<file path="src/rtl/fg_pkg.sv">
// Shared definitions for the waveform-generator DAC output path: FSM encoding,
// default widths and the SPI DAC command prefixes.
package fg_pkg;

  typedef enum logic [2:0] {
    IDLE,
    SHIFT,
    TAIL,
    CSHIGH,
    LDAC
  } state_t;

  localparam int DAC_BITWIDTH_DEF = 12;
  localparam int CMD_BITWIDTH_DEF = 4;

  localparam logic [3:0] CMD_WRITE_A = 4'b0011;
  localparam logic [3:0] CMD_WRITE_B = 4'b1011;

endpackage

</file>
<file path="src/rtl/fg_offset_sat.sv">
// Adds a signed DC offset to a signed waveform sample, clamps the result to the
// unsigned WAVEFORM_BITWIDTH range and truncates it to a DAC code.
module fg_offset_sat
  import fg_pkg::*;
#(
  parameter int WAVEFORM_BITWIDTH = 16,
  parameter int DAC_BITWIDTH      = DAC_BITWIDTH_DEF
) (
  input  logic signed [WAVEFORM_BITWIDTH:0] wave,
  input  logic signed [WAVEFORM_BITWIDTH:0] offset,
  output logic        [DAC_BITWIDTH-1:0]    code
);

  localparam int W = WAVEFORM_BITWIDTH;

  logic signed [W+1:0] sum;
  logic        [W-1:0] sat;
  // Bits below the DAC resolution are dropped on purpose (truncation).
  logic                unused_lsbs;

  // NOTE: every combinational output is given a value on every path, so no
  // latch can be inferred.
  always_comb begin
    sum = $signed({wave[W], wave}) + $signed({offset[W], offset});
    if (sum[W+1]) begin
      sat = '0;
    end else if (sum[W]) begin
      sat = '1;
    end else begin
      sat = sum[W-1:0];
    end
    code = sat[W-1 -: DAC_BITWIDTH];
  end

  assign unused_lsbs = ^sat;

endmodule

</file>
<file path="src/rtl/fg_dac_spi_tx.sv">
// DAC output stage: offset/saturate each strobed sample, shift {cmd, code} out
// on SPI mode 0 (MSB first), then pulse LDAC for one cycle.
module fg_dac_spi_tx
  import fg_pkg::*;
#(
  parameter int WAVEFORM_BITWIDTH = 16,
  parameter int DAC_BITWIDTH      = DAC_BITWIDTH_DEF,
  parameter int CMD_BITWIDTH      = CMD_BITWIDTH_DEF,
  parameter int CLK_DIV           = 2
) (
  input  logic                          clk_i,
  input  logic                          rstn_i,
  input  logic                          clk_en_i,
  input  logic                          enable_i,
  input  logic signed [WAVEFORM_BITWIDTH:0] wave_i,
  input  logic signed [WAVEFORM_BITWIDTH:0] offset_i,
  input  logic        [CMD_BITWIDTH-1:0]    cmd_i,
  input  logic                          overrun_clr_i,
  output logic                          busy_o,
  output logic                          overrun_o,
  output logic                          sclk_o,
  output logic                          mosi_o,
  output logic                          csn_o,
  output logic                          ldacn_o
);

  localparam int FRAME_BITS = CMD_BITWIDTH + DAC_BITWIDTH;
  localparam int BCW        = (FRAME_BITS > 1) ? $clog2(FRAME_BITS) : 1;
  localparam int HCW        = (CLK_DIV > 1) ? $clog2(CLK_DIV) : 1;

  localparam logic [BCW-1:0] LAST_BIT    = BCW'(FRAME_BITS - 1);
  localparam logic [HCW-1:0] HALF_RELOAD = HCW'(CLK_DIV - 1);

  logic [DAC_BITWIDTH-1:0] code;
  logic [FRAME_BITS-1:0]   frame;

  state_t                state_q, state_d;
  logic [FRAME_BITS-1:0] shreg_q, shreg_d;
  logic [BCW-1:0]        bit_cnt_q, bit_cnt_d;
  logic [HCW-1:0]        half_cnt_q, half_cnt_d;
  logic                  busy_q, busy_d;
  logic                  overrun_q, overrun_d;
  logic                  sclk_q, sclk_d;
  logic                  mosi_q, mosi_d;
  logic                  csn_q, csn_d;
  logic                  ldacn_q, ldacn_d;

  logic strobe;
  logic half_done;

  fg_offset_sat #(
    .WAVEFORM_BITWIDTH(WAVEFORM_BITWIDTH),
    .DAC_BITWIDTH     (DAC_BITWIDTH)
  ) u_offset_sat (
    .wave  (wave_i),
    .offset(offset_i),
    .code  (code)
  );

  assign frame     = {cmd_i, code};
  assign strobe    = clk_en_i & enable_i;
  assign half_done = (half_cnt_q == '0);

  always_comb begin
    state_d    = state_q;
    shreg_d    = shreg_q;
    bit_cnt_d  = bit_cnt_q;
    half_cnt_d = half_cnt_q;
    sclk_d     = sclk_q;
    mosi_d     = mosi_q;

    unique case (state_q)
      IDLE: begin
        if (strobe) begin
          state_d    = SHIFT;
          shreg_d    = frame;
          mosi_d     = frame[FRAME_BITS-1];
          bit_cnt_d  = LAST_BIT;
          half_cnt_d = HALF_RELOAD;
          sclk_d     = 1'b0;
        end
      end
      SHIFT: begin
        if (!half_done) begin
          half_cnt_d = half_cnt_q - 1'b1;
        end else begin
          half_cnt_d = HALF_RELOAD;
          if (!sclk_q) begin
            sclk_d = 1'b1;
          end else begin
            // Falling edge of SCLK: the only point where MOSI may move.
            sclk_d = 1'b0;
            if (bit_cnt_q == '0) begin
              state_d = TAIL;
              mosi_d  = 1'b0;
            end else begin
              bit_cnt_d = bit_cnt_q - 1'b1;
              shreg_d   = {shreg_q[FRAME_BITS-2:0], 1'b0};
              mosi_d    = shreg_q[FRAME_BITS-2];
            end
          end
        end
      end
      TAIL: begin
        if (!half_done) begin
          half_cnt_d = half_cnt_q - 1'b1;
        end else begin
          half_cnt_d = HALF_RELOAD;
          state_d    = CSHIGH;
        end
      end
      CSHIGH: begin
        if (!half_done) begin
          half_cnt_d = half_cnt_q - 1'b1;
        end else begin
          state_d = LDAC;
        end
      end
      LDAC: begin
        state_d = IDLE;
      end
      default: begin
        state_d = IDLE;
      end
    endcase

    // Pin values are derived from the next state so every output is a flop.
    busy_d  = (state_d != IDLE);
    csn_d   = !(state_d inside {SHIFT, TAIL});
    ldacn_d = (state_d != LDAC);

    // A strobe that cannot be accepted wins over a clear in the same cycle.
    if (strobe && busy_q) begin
      overrun_d = 1'b1;
    end else if (overrun_clr_i) begin
      overrun_d = 1'b0;
    end else begin
      overrun_d = overrun_q;
    end
  end

  // NOTE: sequential state uses non-blocking assignments so all flops sample
  // the pre-edge values together.
  always_ff @(posedge clk_i or negedge rstn_i) begin
    if (!rstn_i) begin
      state_q    <= IDLE;
      shreg_q    <= '0;
      bit_cnt_q  <= '0;
      half_cnt_q <= '0;
      busy_q     <= 1'b0;
      overrun_q  <= 1'b0;
      sclk_q     <= 1'b0;
      mosi_q     <= 1'b0;
      csn_q      <= 1'b1;
      ldacn_q    <= 1'b1;
    end else begin
      state_q    <= state_d;
      shreg_q    <= shreg_d;
      bit_cnt_q  <= bit_cnt_d;
      half_cnt_q <= half_cnt_d;
      busy_q     <= busy_d;
      overrun_q  <= overrun_d;
      sclk_q     <= sclk_d;
      mosi_q     <= mosi_d;
      csn_q      <= csn_d;
      ldacn_q    <= ldacn_d;
    end
  end

  assign busy_o    = busy_q;
  assign overrun_o = overrun_q;
  assign sclk_o    = sclk_q;
  assign mosi_o    = mosi_q;
  assign csn_o     = csn_q;
  assign ldacn_o   = ldacn_q;

endmodule

</file>
<file path="config.mk">
export PLATFORM = ihp-sg13g2
export DESIGN_NAME = fg_dac_spi_tx
export DESIGN_NICKNAME = d
export VERILOG_FILES = /design/src/rtl/fg_pkg.sv /design/src/rtl/fg_offset_sat.sv /design/src/rtl/fg_dac_spi_tx.sv
export SDC_FILE = /design/constraint.sdc
export NUM_CORES = 1
export LEC_CHECK = 0
export ABC_CLOCK_PERIOD_IN_PS = 2300
export BUFFER_PORTS_ARGS = -buffer_cell sg13g2_buf_2
export CORE_ASPECT_RATIO = 0.9
export CORE_MARGIN = 20
export CORE_UTILIZATION = 56
export DETAILED_ROUTE_END_ITERATION = 12
export PLACE_DENSITY = 0.86
export SYNTH_ARGS = -nofsm -noshare
export SYNTH_HDL_FRONTEND = slang
export SYNTH_SLANG_ARGS = --single-unit
</file>
<file path="constraint.sdc">
create_clock -name clk_i -period 2.3 [get_ports clk_i]
set_input_delay 0.46 -clock clk_i [delete_from_list [all_inputs] [get_ports clk_i]]
set_output_delay 0.46 -clock clk_i [all_outputs]
set_load 0.01 [all_outputs]
</file>
==> results of run 1 <==
-- logic make-up (layout without fill, tap and decap cells) --
group / count (synthesis) / in the layout
flops: 29 / 29
simple gates: 112 / 112
xor+xnor: 22 / 22
mux: 6 / 6
compound gates: 84 / 84
buf+inv: 23 / 87
-- area by class of cell --
class / count / area, um^2
multi-input cells: 224 / 2280
clock buffers: 9 / 131
flip-flops and latches: 29 / 1420
clock inverters: 3 / 16.3
fillers: 349 / 2160
inverters: 14 / 76.2
repair buffers: 61 / 530
-- synth_stat cells, types with 6 or more instances --
library cell   n
inv_1         14
a221oi_1       7
a21oi_1       14
xnor2_1       11
xor2_1        11
nor3_1         8
o21ai_1       33
a22oi_1       21
mux2_1         6
dfrbpq_1      29
nor2_1        23
nand3_1        6
a21o_1         9
nand2_1       39
-- report_power, final --
group / internal [mW] / switching [mW]
registers: 0.959 / 0.0828
clock network: 0.146 / 0.110
logic: 0.259 / 0.290
total: 1.37 / 0.483
-- metal layers --
layer / up-vias / GRT usage / share of wire
Metal5: - / 0 / 0
Metal4: 0 / 0 / 0.010
Metal3: 14 / 0.0977 / 0.40
Metal2: 893 / 0.182 / 0.59
Metal1: 1137 / - / -
-- critical path: stages --
cell	delay, ns
buf_2	0.06
or2_1	0.17
a221oi_1	0.12
a21o_1	0.17
or4_1	0.25
a221oi_1	0.22
or4_1	0.16
nand4_1	0.12
buf_1	0.17
o21ai_1	0.14
nand2_1	0.07
-- state kept, by name (all words and copies together), names as in the netlist --
signal / flops
busy_o: 1
sclk_o: 1
ldacn_o: 1
half_cnt_q: 1
shreg_q: 15
bit_cnt_q: 4
mosi_o: 1
state_q: 3
csn_o: 1
overrun_o: 1
-- path summary, 6_finish.rpt --
| check | endpoint | slack, ns | startpoint | cells past startpoint |
|---|---|---|---|---|
| max in group asynchronous | mosi_o | 1.26 | rstn_i | 3 |
| setup reg to reg | shreg_q[2] | 0.73 | state_q[1] | 9 |
| min in group asynchronous | state_q[1] | 0.50 | rstn_i | 1 |
| hold / removal | bit_cnt_q[3] | 0.29 | bit_cnt_q[3] | 2 |
| setup / recovery | shreg_q[2] | 0.28 | wave_i[4] | 11 |
| hold reg to reg | bit_cnt_q[3] | 0.29 | bit_cnt_q[3] | 2 |
==> impl_metrics.csv, run 1 <==
group,metric,value,unit
route,ant_nets,0,
yosys,synth_area,3870,um^2
sta,fmax,494,MHz
sta,rsz0062_at_grt,"no",
power,power,1.85,mW
yosys,synth_area_leader_cell,"dfrbpq_1",
yosys,synth-warning-count,1,
final_layout,layout_commonest_cell,"buf_2",
clock_network,ctsHoldBuffers,0,
final_layout,insertedDiodeCount,0,
sta,tightest_slew,0.373,ns
place,pre_cts_slack,0.0874,ns
sta,hold_viol_final,0,
yosys,ys_ff_latch,29,
yosys,synth_compound_area_frac,0.225,
yosys,synth_top_flop_cell,"dfrbpq_1",
route,drt_first_pass_iters,4,
worst_setup_path,path_max_fanout,8,
grt,grtUsageTotal,0.0673,
clock_network,cts_made_buffers,9,
worst_setup_path,cp-end-kind,"flop",
route,wirelength_metal2,4.08,mm
power,power_density,415,nW/um^2
route,wire_per_inst,20.4,um
place,port_buffers,48,
min_path,hp-class,"flop to flop",
worst_setup_path,path_class,"primary input to flop",
final_layout,fin_nets,382,
yosys,synth_cells,276,
yosys,yosys-top-cells-area,"dfrbpq_1 (37%), o21ai_1 (7.7%), nand2_1 (7.3%), a22oi_1 (5.9%), nor2_1 (4.3%)",
outcome,status,"complete, no violations",
final_layout,fin_area,4450,um^2
yosys,synth.avg_cell_area,14.0,um^2
sta,drv_fanout,0,
floorplan,ioPinCount,49,
yosys,synthSimpleGateAreaFrac,0.252,
worst_setup_path,worst_ep_arrival_time,2.11,ns
route,via_per_inst,6.01,
route,wirelength,6.92,mm
clock_network,cts_setup_buffers,0,
sta,worst_slack,0.277,ns
floorplan,start_util,0.586,
floorplan,die_y,119,um
sta,layout_min_cycle_time,2.02,ns
clock_network,cts_tree,"built",
worst_setup_path,required,2.39,ns
sta,relSlewSlack,0.851,
sta,timing.final.crit_share,0.879,
clock_network,clock_latency,0.21,ns
grt,first_global_vias,2105,
yosys,synth_comb_area_leader,"simple AND/OR/NAND/NOR gates",
final_layout,syn_to_final_growth,15.0,%
yosys,synth-xor-area-share,0.0825,
sta,fin_hold_ws,0.290,ns
clock_network,cts_root_buffer,"buf_4",
route,metal3WireLength,2.77,mm
final_layout,post-route-util,0.674,
final_layout,layout-drive-gt1-share,0.174,
sta,skew,0.00261,ns
sta,drv_slew,0,
yosys,ys_seq_area_frac,0.367,
route,drt_iter0_markers,72,
final_layout,fin_cells,340,
grt,antenna_found_initial,0,
floorplan,row_count,20,
route,drcViolationCount,0,
place,gp_congestion,0.517,
grt,grt_max_degree,9,
floorplan,die_x,128,um
grt,grt-ovfl-total,0,
sta,tns,0,ns
floorplan,core,6600,um^2
yosys,syn-num-nets,319,
sta,setup_viol,0,
final_layout,mostFrequentLayoutCells,"buf_2 (48), nand2_1 (39), o21ai_1 (33)",
clock_network,clockBufferDepth,2,
floorplan,die_area,15200,um^2
route,vias,2044,
yosys,synth.area.mux_share,0.0281,
place,dp_hpwl,5.64,mm
flow_run,cap_violations,0,
route,wl_metal4,71,um
yosys,ys_types,30,
place,placed_cells,328,
clock_network,h-tree-depth,3,
place,placed_area,4300,um^2
power,ir_worst_vdd,2970,uV
grt,grt_pass1_wl,11.9,mm
clock_network,path_clk_slew,0.03,ns
yosys,synth_top_area_share,0.367,
clock_network,ctsResizeCount,0,
clock_network,clock-sinks,29,
power,p_leak,157,nW
worst_setup_path,worstSetupStartpointType,"primary input",
floorplan,nWellTaps,0,
(Power assumes the default switching activity.)
==> run 2, diff against run 1 <==
--- a/config.mk
+++ b/config.mk
@@ -5,6 +5,7 @@
 export SDC_FILE = /design/constraint.sdc
 export NUM_CORES = 1
 export LEC_CHECK = 0
+export ABC_AREA = 1
 export ABC_CLOCK_PERIOD_IN_PS = 2300
 export BUFFER_PORTS_ARGS = -buffer_cell sg13g2_buf_2
 export CORE_ASPECT_RATIO = 0.9
==> run 2 against run 1 <==
- final cell count increased by 3.8%
- total power down 4.7%
- flip-flop and latch count is the same
- clock power up 4%
- synthesized area shrank 3.9%
- global-route usage decreased by 0.78 points
- critical endpoint is now shreg_q[1]
- largest power group unchanged
- highest routed layer unchanged
==> impl_metrics.csv, run 2 <==
group,metric,value,unit
yosys,synth-warning-count,1,
outcome,status,"complete, no violations",
worst_setup_path,path_max_fanout,8,
yosys,synth.most_common_cell,"nand2_1",
yosys,ys_seq_area_frac,0.382,
clock_network,clockBufferDepth,2,
worst_setup_path,crit_path_cell_trace,"buf_2 -> nand2_2 -> o21ai_1 -> nor2_2 -> nand2_2 -> nand2_2 -> nand3_1 -> nand2_2 -> nand3_1 -> nand2_2 -> nand2_2 -> nand2_2 -> nand2_2 -> nand2_2 -> nand2_2 -> nand2_2 -> nand3_1 -> nand2_2 -> nand2_2 -> a21oi_2 -> buf_4 -> nand2_2 -> nand2_2",
worst_setup_path,cp_slowest_cell,"buf_4",
yosys,yosys-top-cells-count,"nand2_1 (51), nand2_2 (47), inv_1 (37)",
route,via_per_inst,5.05,
worst_setup_path,path_delay_family,"simple AND/OR/NAND/NOR gates",
clock_network,ctsHoldBuffers,0,
place,dp_hpwl,5.01,mm
yosys,synth.avg_cell_area,12.9,um^2
floorplan,core,6140,um^2
clock_network,h-tree-depth,3,
power,ir_worst_vdd,3390,uV
worst_setup_path,critPathBufInv,2,
power,combPwrFrac,0.311,
floorplan,die_y,117,um
yosys,synth_compound_area_frac,0.127,
power,internal_power,1.25,mW
route,wirelength,6.04,mm
floorplan,nWellTaps,0,
flow_run,cap_violations,0,
power,p_switching,507,uW
floorplan,start_util,0.606,
power,swShare,0.288,
yosys,synth_cells,288,
route,wl_metal4,68,um
clock_network,cts_root_buffer,"buf_4",
worst_setup_path,crit_path_frequent_cell,"nand2_2",
sta,rsz0062_at_grt,"no",
yosys,synth_top_area_share,0.382,
yosys,ys_ff_latch,29,
floorplan,ioPinCount,49,
power,clock_power_share,0.151,
grt,grtUsageTotal,0.0595,
final_layout,layout_commonest_cell,"nand2_1",
clock_network,clock-sinks,29,
route,drt_first_pass_iters,4,
grt,antenna_found_initial,0,
yosys,synth.area.mux_share,0,
clock_network,clock_latency,0.21,ns
final_layout,n_fill_cell,296,
yosys,synth_area,3720,um^2
yosys,yosys-top-cells-area,"dfrbpq_1 (38%), nand2_2 (14%), nand2_1 (10%), inv_1 (5.4%), o21ai_1 (4.4%)",
sta,layout_min_cycle_time,1.99,ns
yosys,synth_area_leader_cell,"dfrbpq_1",
final_layout,reg_top3,"shreg_q x15, bit_cnt_q x4, state_q x3",
yosys,ys_types,24,
sta,hold_viol_final,0,
place,port_buffers,48,
worst_setup_path,path_class,"primary input to flop",
sta,timing.final.crit_share,0.864,
yosys,synthSimpleGateAreaFrac,0.375,
worst_setup_path,worstSetupStartpointType,"primary input",
route,wire_per_inst,17.1,um
power,power_density,409,nW/um^2
route,ant_nets,0,
place,placed_cells,341,
floorplan,row_count,19,
final_layout,largest_reg_flops,15,
worst_setup_path,cp-end-kind,"flop",
clock_network,ctsResizeCount,0,
yosys,syn-num-nets,331,
sta,drv_slew,0,
clock_network,cts_made_buffers,9,
clock_network,path_clk_slew,0.03,ns
yosys,synth_top_flop_cell,"dfrbpq_1",
final_layout,fin_cells,353,
power,p_leak,143,nW
route,metal3WireLength,2.59,mm
sta,fmax,503,MHz
final_layout,largest_register,"shreg_q",
final_layout,layout-drive-gt1-share,0.309,
place,gp_congestion,0.495,
final_layout,syn_to_final_growth,15.9,%
clock_network,cts_tree,"built",
floorplan,die_area,14800,um^2
final_layout,fin_nets,395,
sta,tns,0,ns
grt,grt_pass1_wl,10.3,mm
power,seq_power_share,0.539,
grt,grt_max_degree,9,
sta,skew,0.00572,ns
route,wirelength_metal2,3.38,mm
yosys,synth_comb_area_leader,"simple AND/OR/NAND/NOR gates",
grt,grt-ovfl-total,0,
yosys,synth-xor-area-share,0.0390,
grt,first_global_vias,1889,
sta,tightest_slew,0.265,ns
clock_network,cts_setup_buffers,0,
route,vias,1783,
floorplan,die_x,126,um
worst_setup_path,max_stage_delay,0.17,ns
worst_setup_path,required,2.39,ns
sta,setup_viol,0,
final_layout,mostFrequentLayoutCells,"nand2_1 (51), buf_2 (50), nand2_2 (47)",
final_layout,insertedDiodeCount,0,
min_path,hp-class,"flop to flop",
sta,drv_fanout,0,
route,drcViolationCount,0,
route,drt_iter0_markers,61,
worst_setup_path,worst_ep_arrival_time,2.08,ns
sta,relSlewSlack,0.894,
==> run 2: final timing paths <==
kind	cells after the start	slack (ns)	from	endpoint
setup / recovery	23	0.31	offset_i[3]	shreg_q[1]
hold / removal	2	0.29	overrun_o	overrun_o
setup reg to reg	10	0.79	state_q[2]	shreg_q[7]
hold reg to reg	2	0.29	overrun_o	overrun_o
max in group asynchronous	3	1.37	rstn_i	shreg_q[2]
min in group asynchronous	1	0.45	rstn_i	bit_cnt_q[3]
==> run 2: metal layers <==
| metal | share of wire | global-route usage | up-vias |
|---|---|---|---|
| Metal5 | 0 | 0 | - |
| Metal4 | 0.011 | 0 | 0 |
| Metal3 | 0.43 | 0.0954 | 22 |
| Metal2 | 0.56 | 0.149 | 699 |
| Metal1 | - | - | 1062 |
==> run 2: cells by family after synthesis <==
logic type                Yosys count
AOI/OAI and AO/OA                  48
and+or+nand+nor                   158
DFF                                29
buffers and inverters              43
xor gates and xnor gates           10
==> run 2: layout make-up <==
class,instances,area [um^2],share of cell area
Sequential cell,29,1420,0.330
Inverter,37,201,0.0468
Timing Repair Buffer,59,526,0.122
Clock buffer,9,131,0.0303
Clock inverter,3,16.3,0.00379
Multi-Input combinational cell,216,2010,0.467
==> run 2: power by group through the flow <==
stage / Clock, mW / Sequential (mW) / Combinational [mW]
2_1_floorplan: 0 / 0.947 / 0.405
3_3_place_gp: 0 / 0.952 / 0.528
3_5_place_dp: 0 / 0.955 / 0.537
4_1_cts: 0.271 / 0.948 / 0.546
5_1_grt: 0.290 / 0.958 / 0.613
6_report: 0.265 / 0.949 / 0.547
==> run 2: worst reg2reg max path: stages (launching register included) <==
cell	delay, ns
dfrbpq_1	0.21
nor2_1	0.09
nand2_1	0.08
nor2_1	0.17
nor2_1	0.09
a21oi_1	0.12
nand2_1	0.08
nor2_1	0.23
buf_2	0.19
a22oi_1	0.09
nand2_2	0.05
==> run 2: stage by stage <==
step	hold slack, ns	instance area [um^2]	worst slack, ns	total power [mW]	util
2_1_floorplan	0.267	3720	0.424	1.35	-
3_3_place_gp	0.276	4160	0.164	1.48	0.678
3_5_place_dp	0.279	4160	0.0931	1.49	0.678
4_1_cts	0.290	4310	0.311	1.76	0.702
5_1_grt	0.304	4310	0.137	1.86	0.702
6_report	0.288	4310	0.313	1.76	0.702
==> run 3, diff against run 2 <==
--- a/config.mk
+++ b/config.mk
@@ -6,13 +6,14 @@
 export NUM_CORES = 1
 export LEC_CHECK = 0
 export ABC_AREA = 1
-export ABC_CLOCK_PERIOD_IN_PS = 2300
+export ABC_CLOCK_PERIOD_IN_PS = 2000
 export BUFFER_PORTS_ARGS = -buffer_cell sg13g2_buf_2
 export CORE_ASPECT_RATIO = 0.9
 export CORE_MARGIN = 20
-export CORE_UTILIZATION = 56
+export CORE_UTILIZATION = 57
 export DETAILED_ROUTE_END_ITERATION = 12
 export PLACE_DENSITY = 0.86
 export SYNTH_ARGS = -nofsm -noshare
 export SYNTH_HDL_FRONTEND = slang
+export SYNTH_HIERARCHICAL = 1
 export SYNTH_SLANG_ARGS = --single-unit
==> constraint.sdc (replaced) <==
create_clock -name clk_i -period 2 [get_ports clk_i]
set_input_delay 0.4 -clock clk_i [delete_from_list [all_inputs] [get_ports clk_i]]
set_output_delay 0.4 -clock clk_i [all_outputs]
set_load 0.01 [all_outputs]
==> run 3 against run 2 <==
- the flow now finishes with violations (setup timing)
- final cell count increased by 27%
- flip-flop and latch count stayed put
- die area up 5.1%
- setup slack got worse by 0.33 ns
- via count is 29% higher
- global-route usage rose by 0.52 points
- register-to-register slack got worse by 0.16 ns
- clock power is 13% higher
- total power grew 41%
- sequential share of layout area decreased by 4.9 points
- combinational power up 80%
- clock skew shrank 0.0029 ns
- critical path type unchanged
- critical endpoint is now shreg_q[10]
==> impl_metrics.csv, run 3 <==
group,metric,value,unit
outcome,status,"complete, but fails checks",
outcome,violations,"setup timing",
yosys,ys_ff_latch,29,
sta,drv_fanout,0,
place,placed_area,4690,um^2
sta,drv_slew,0,
worst_setup_path,worstRegToRegCells,9,
yosys,synth_top_flop_cell,"dfrbpq_1",
min_path,hp-class,"flop to flop",
sta,rsz0062_at_grt,"yes",
grt,first_global_vias,2186,
power,ir_worst_vdd,4410,uV
floorplan,start_util,0.606,
yosys,yosys-top-cells-area,"dfrbpq_1 (35%), nand2_1 (22%), nand3_1 (8.7%), inv_1 (6.1%), nand2_2 (4.5%)",
yosys,ys_types,22,
worst_setup_path,path_class,"primary input to flop",
route,ant_nets,0,
floorplan,row_count,20,
power,power_density,490,nW/um^2
clock_network,clockBufferDepth,2,
floorplan,ioPinCount,49,
worst_setup_path,cp-end-kind,"flop",
grt,grt_pass1_wl,11.7,mm
yosys,ys_seq_area_frac,0.349,
sta,layout_min_cycle_time,2.02,ns
worst_setup_path,crit_path_frequent_cell,"nand2_2",
final_layout,n_fill_cell,353,
route,via_per_inst,5.15,
worst_setup_path,r2r-start,"state_q[2]",
sta,tns,-0.0189,ns
sta,fmax,495,MHz
place,gp_congestion,0.509,
clock_network,cts_tree,"built",
floorplan,die_y,120,um
sta,relSlewSlack,0.910,
min_path,hold_path_end,"shreg_q[2]",
worst_setup_path,critPathBufInv,4,
sta,worst_slack,-0.0189,ns
worst_setup_path,max_stage_delay,0.11,ns
yosys,syn-num-nets,389,
floorplan,nWellTaps,0,
final_layout,largest_reg_flops,15,
yosys,synth_top_area_share,0.349,
grt,grt-ovfl-total,0,
clock_network,h-tree-depth,3,
final_layout,insertedDiodeCount,0,
yosys,synth.avg_cell_area,11.8,um^2
worst_setup_path,path_max_fanout,4,
yosys,synth_cells,346,
yosys,synth.most_common_cell,"nand2_1",
clock_network,path_clk_slew,0.04,ns
final_layout,layout-drive-gt1-share,0.234,
worst_setup_path,path_delay_family,"simple AND/OR/NAND/NOR gates",
final_layout,mostFrequentLayoutCells,"nand2_1 (114), inv_1 (48), buf_1 (46)",
clock_network,clock_latency,0.21,ns
yosys,synth-warning-count,4,
grt,grtUsageTotal,0.0647,
final_layout,largest_register,"shreg_q",
route,drcViolationCount,0,
power,p_leak,130,nW
floorplan,core,6710,um^2
sta,hold_viol_final,0,
place,dp_hpwl,5.82,mm
route,vias,2305,
sta,timing.final.crit_share,1.01,
clock_network,clock-sinks,29,
sta,skew,0.00279,ns
sta,setup_viol,1,
floorplan,die_x,129,um
worst_setup_path,worst_ep_arrival_time,2.11,ns
grt,antenna_found_initial,0,
final_layout,fin_area,5070,um^2
worst_setup_path,cp_slowest_cell,"nand3_1",
final_layout,fin_nets,490,
place,port_buffers,48,
route,wirelength,7.54,mm
worst_setup_path,r2r-end,"shreg_q[9]",
grt,grt_max_degree,9,
yosys,synth_area,4070,um^2
worst_setup_path,worstSetupStartpointType,"primary input",
yosys,synth_area_leader_cell,"dfrbpq_1",
final_layout,syn_to_final_growth,24.4,%
clock_network,cts_made_buffers,9,
floorplan,die_area,15500,um^2
sta,tightest_slew,0.226,ns
route,drt_first_pass_iters,4,
min_path,hold_path_startpoint,"shreg_q[2]",
final_layout,layout_commonest_cell,"nand2_1",
clock_network,ctsHoldBuffers,0,
final_layout,reg_top3,"shreg_q x15, bit_cnt_q x4, state_q x3",
clock_network,cts_root_buffer,"buf_4",
route,drt_iter0_markers,112,
min_path,whs_path_depth,2,
yosys,yosys-top-cells-count,"nand2_1 (121), inv_1 (46), nand3_1 (39)",
route,wire_per_inst,16.8,um
flow_run,cap_violations,0,
worst_setup_path,r2r_setup_slack,0.63,ns
worst_setup_path,required,2.09,ns
## run 3: cell types whose count changed after synthesis, sizes merged, moves of 2 or more
cell / change
nand2b: -6
a21oi: +6
a21o: -2
nor2: -10
nand2: +40
xnor2: -3
nand3: +29
a22oi: -13
buf: +3
or2: +4
inv: +12
## run 3: area by class of cell
class | count | area [um^2] | share of cell area
multi-input combinational | 259 | 2280 | 0.449
sequential | 29 | 1420 | 0.280
timing repair buffer | 99 | 943 | 0.186
inverter | 49 | 278 | 0.0548
clock buffer | 9 | 131 | 0.0258
clock inverter | 3 | 16.3 | 0.00322
## run 3: routing by layer
layer   routed length (um)  GRT usage  up-vias
Metal2                4360      0.168      964
Metal1                   -          -     1300
Metal3                3010     0.0989       41
Metal5                   0          0        -
Metal4                 168          0        0
## run 3: worst max-delay path by stage
stage | to | depth (start not counted) | slack (ns) | startpoint
finish | shreg_q[10] | 28 | -0.02 | offset_i[1]
global placement | shreg_q[5] | 25 | -0.11 | offset_i[1]
floorplan | shreg_q[10] | 25 | 0.05 | wave_i[0]
global route | shreg_q[9] | 26 | -0.20 | offset_i[0]
detailed placement | shreg_q[4] | 26 | -0.22 | wave_i[1]
CTS | shreg_q[6] | 26 | 0.006 | wave_i[1]
## run 3: per-stage QoR
stage	hold slack [ns]	instances	util	total power, mW	worst slack, ns
finish	0.285	448	0.755	2.48	-0.0189
global route	0.305	448	0.755	2.65	-0.197
CTS	0.291	438	0.722	2.45	0.00639
detailed placement	0.280	426	0.698	2.13	-0.219
global placement	0.277	426	0.698	2.10	-0.112
floorplan	0.265	346	-	1.94	0.0470
## run 3: kinds of logic (layout without fill, tap and decap cells)
kind of cell | count (synthesis) | in the layout | share of synthesized area
DFF | 29 | 29 | 0.349
buffers and inverters | 58 | 160 | 0.0994
AOI/OAI and AO/OA | 40 | 40 | 0.104
and+or+nand+nor | 213 | 213 | 0.426
xor gates and xnor gates | 6 | 6 | 0.0214
## run 3: power by group
group	switching (mW)	internal, mW
clock network	0.131	0.168
registers	0.0815	1.12
logic	0.603	0.379
total	0.815	1.67
## run 3: repair_timing
action / in CTS / in global routing
hold endpoints to repair: 0 / 0
gates resized for setup: 1 / 19
setup endpoints to repair: 2 / 12
pin swaps: 0 / 22
setup buffers: 0 / 10
## run 3: worst min-delay path: stages (launching register included)
cell,delay (ns)
dfrbpq_1,0.18
nand2_1,0.04
nand2_1,0.04
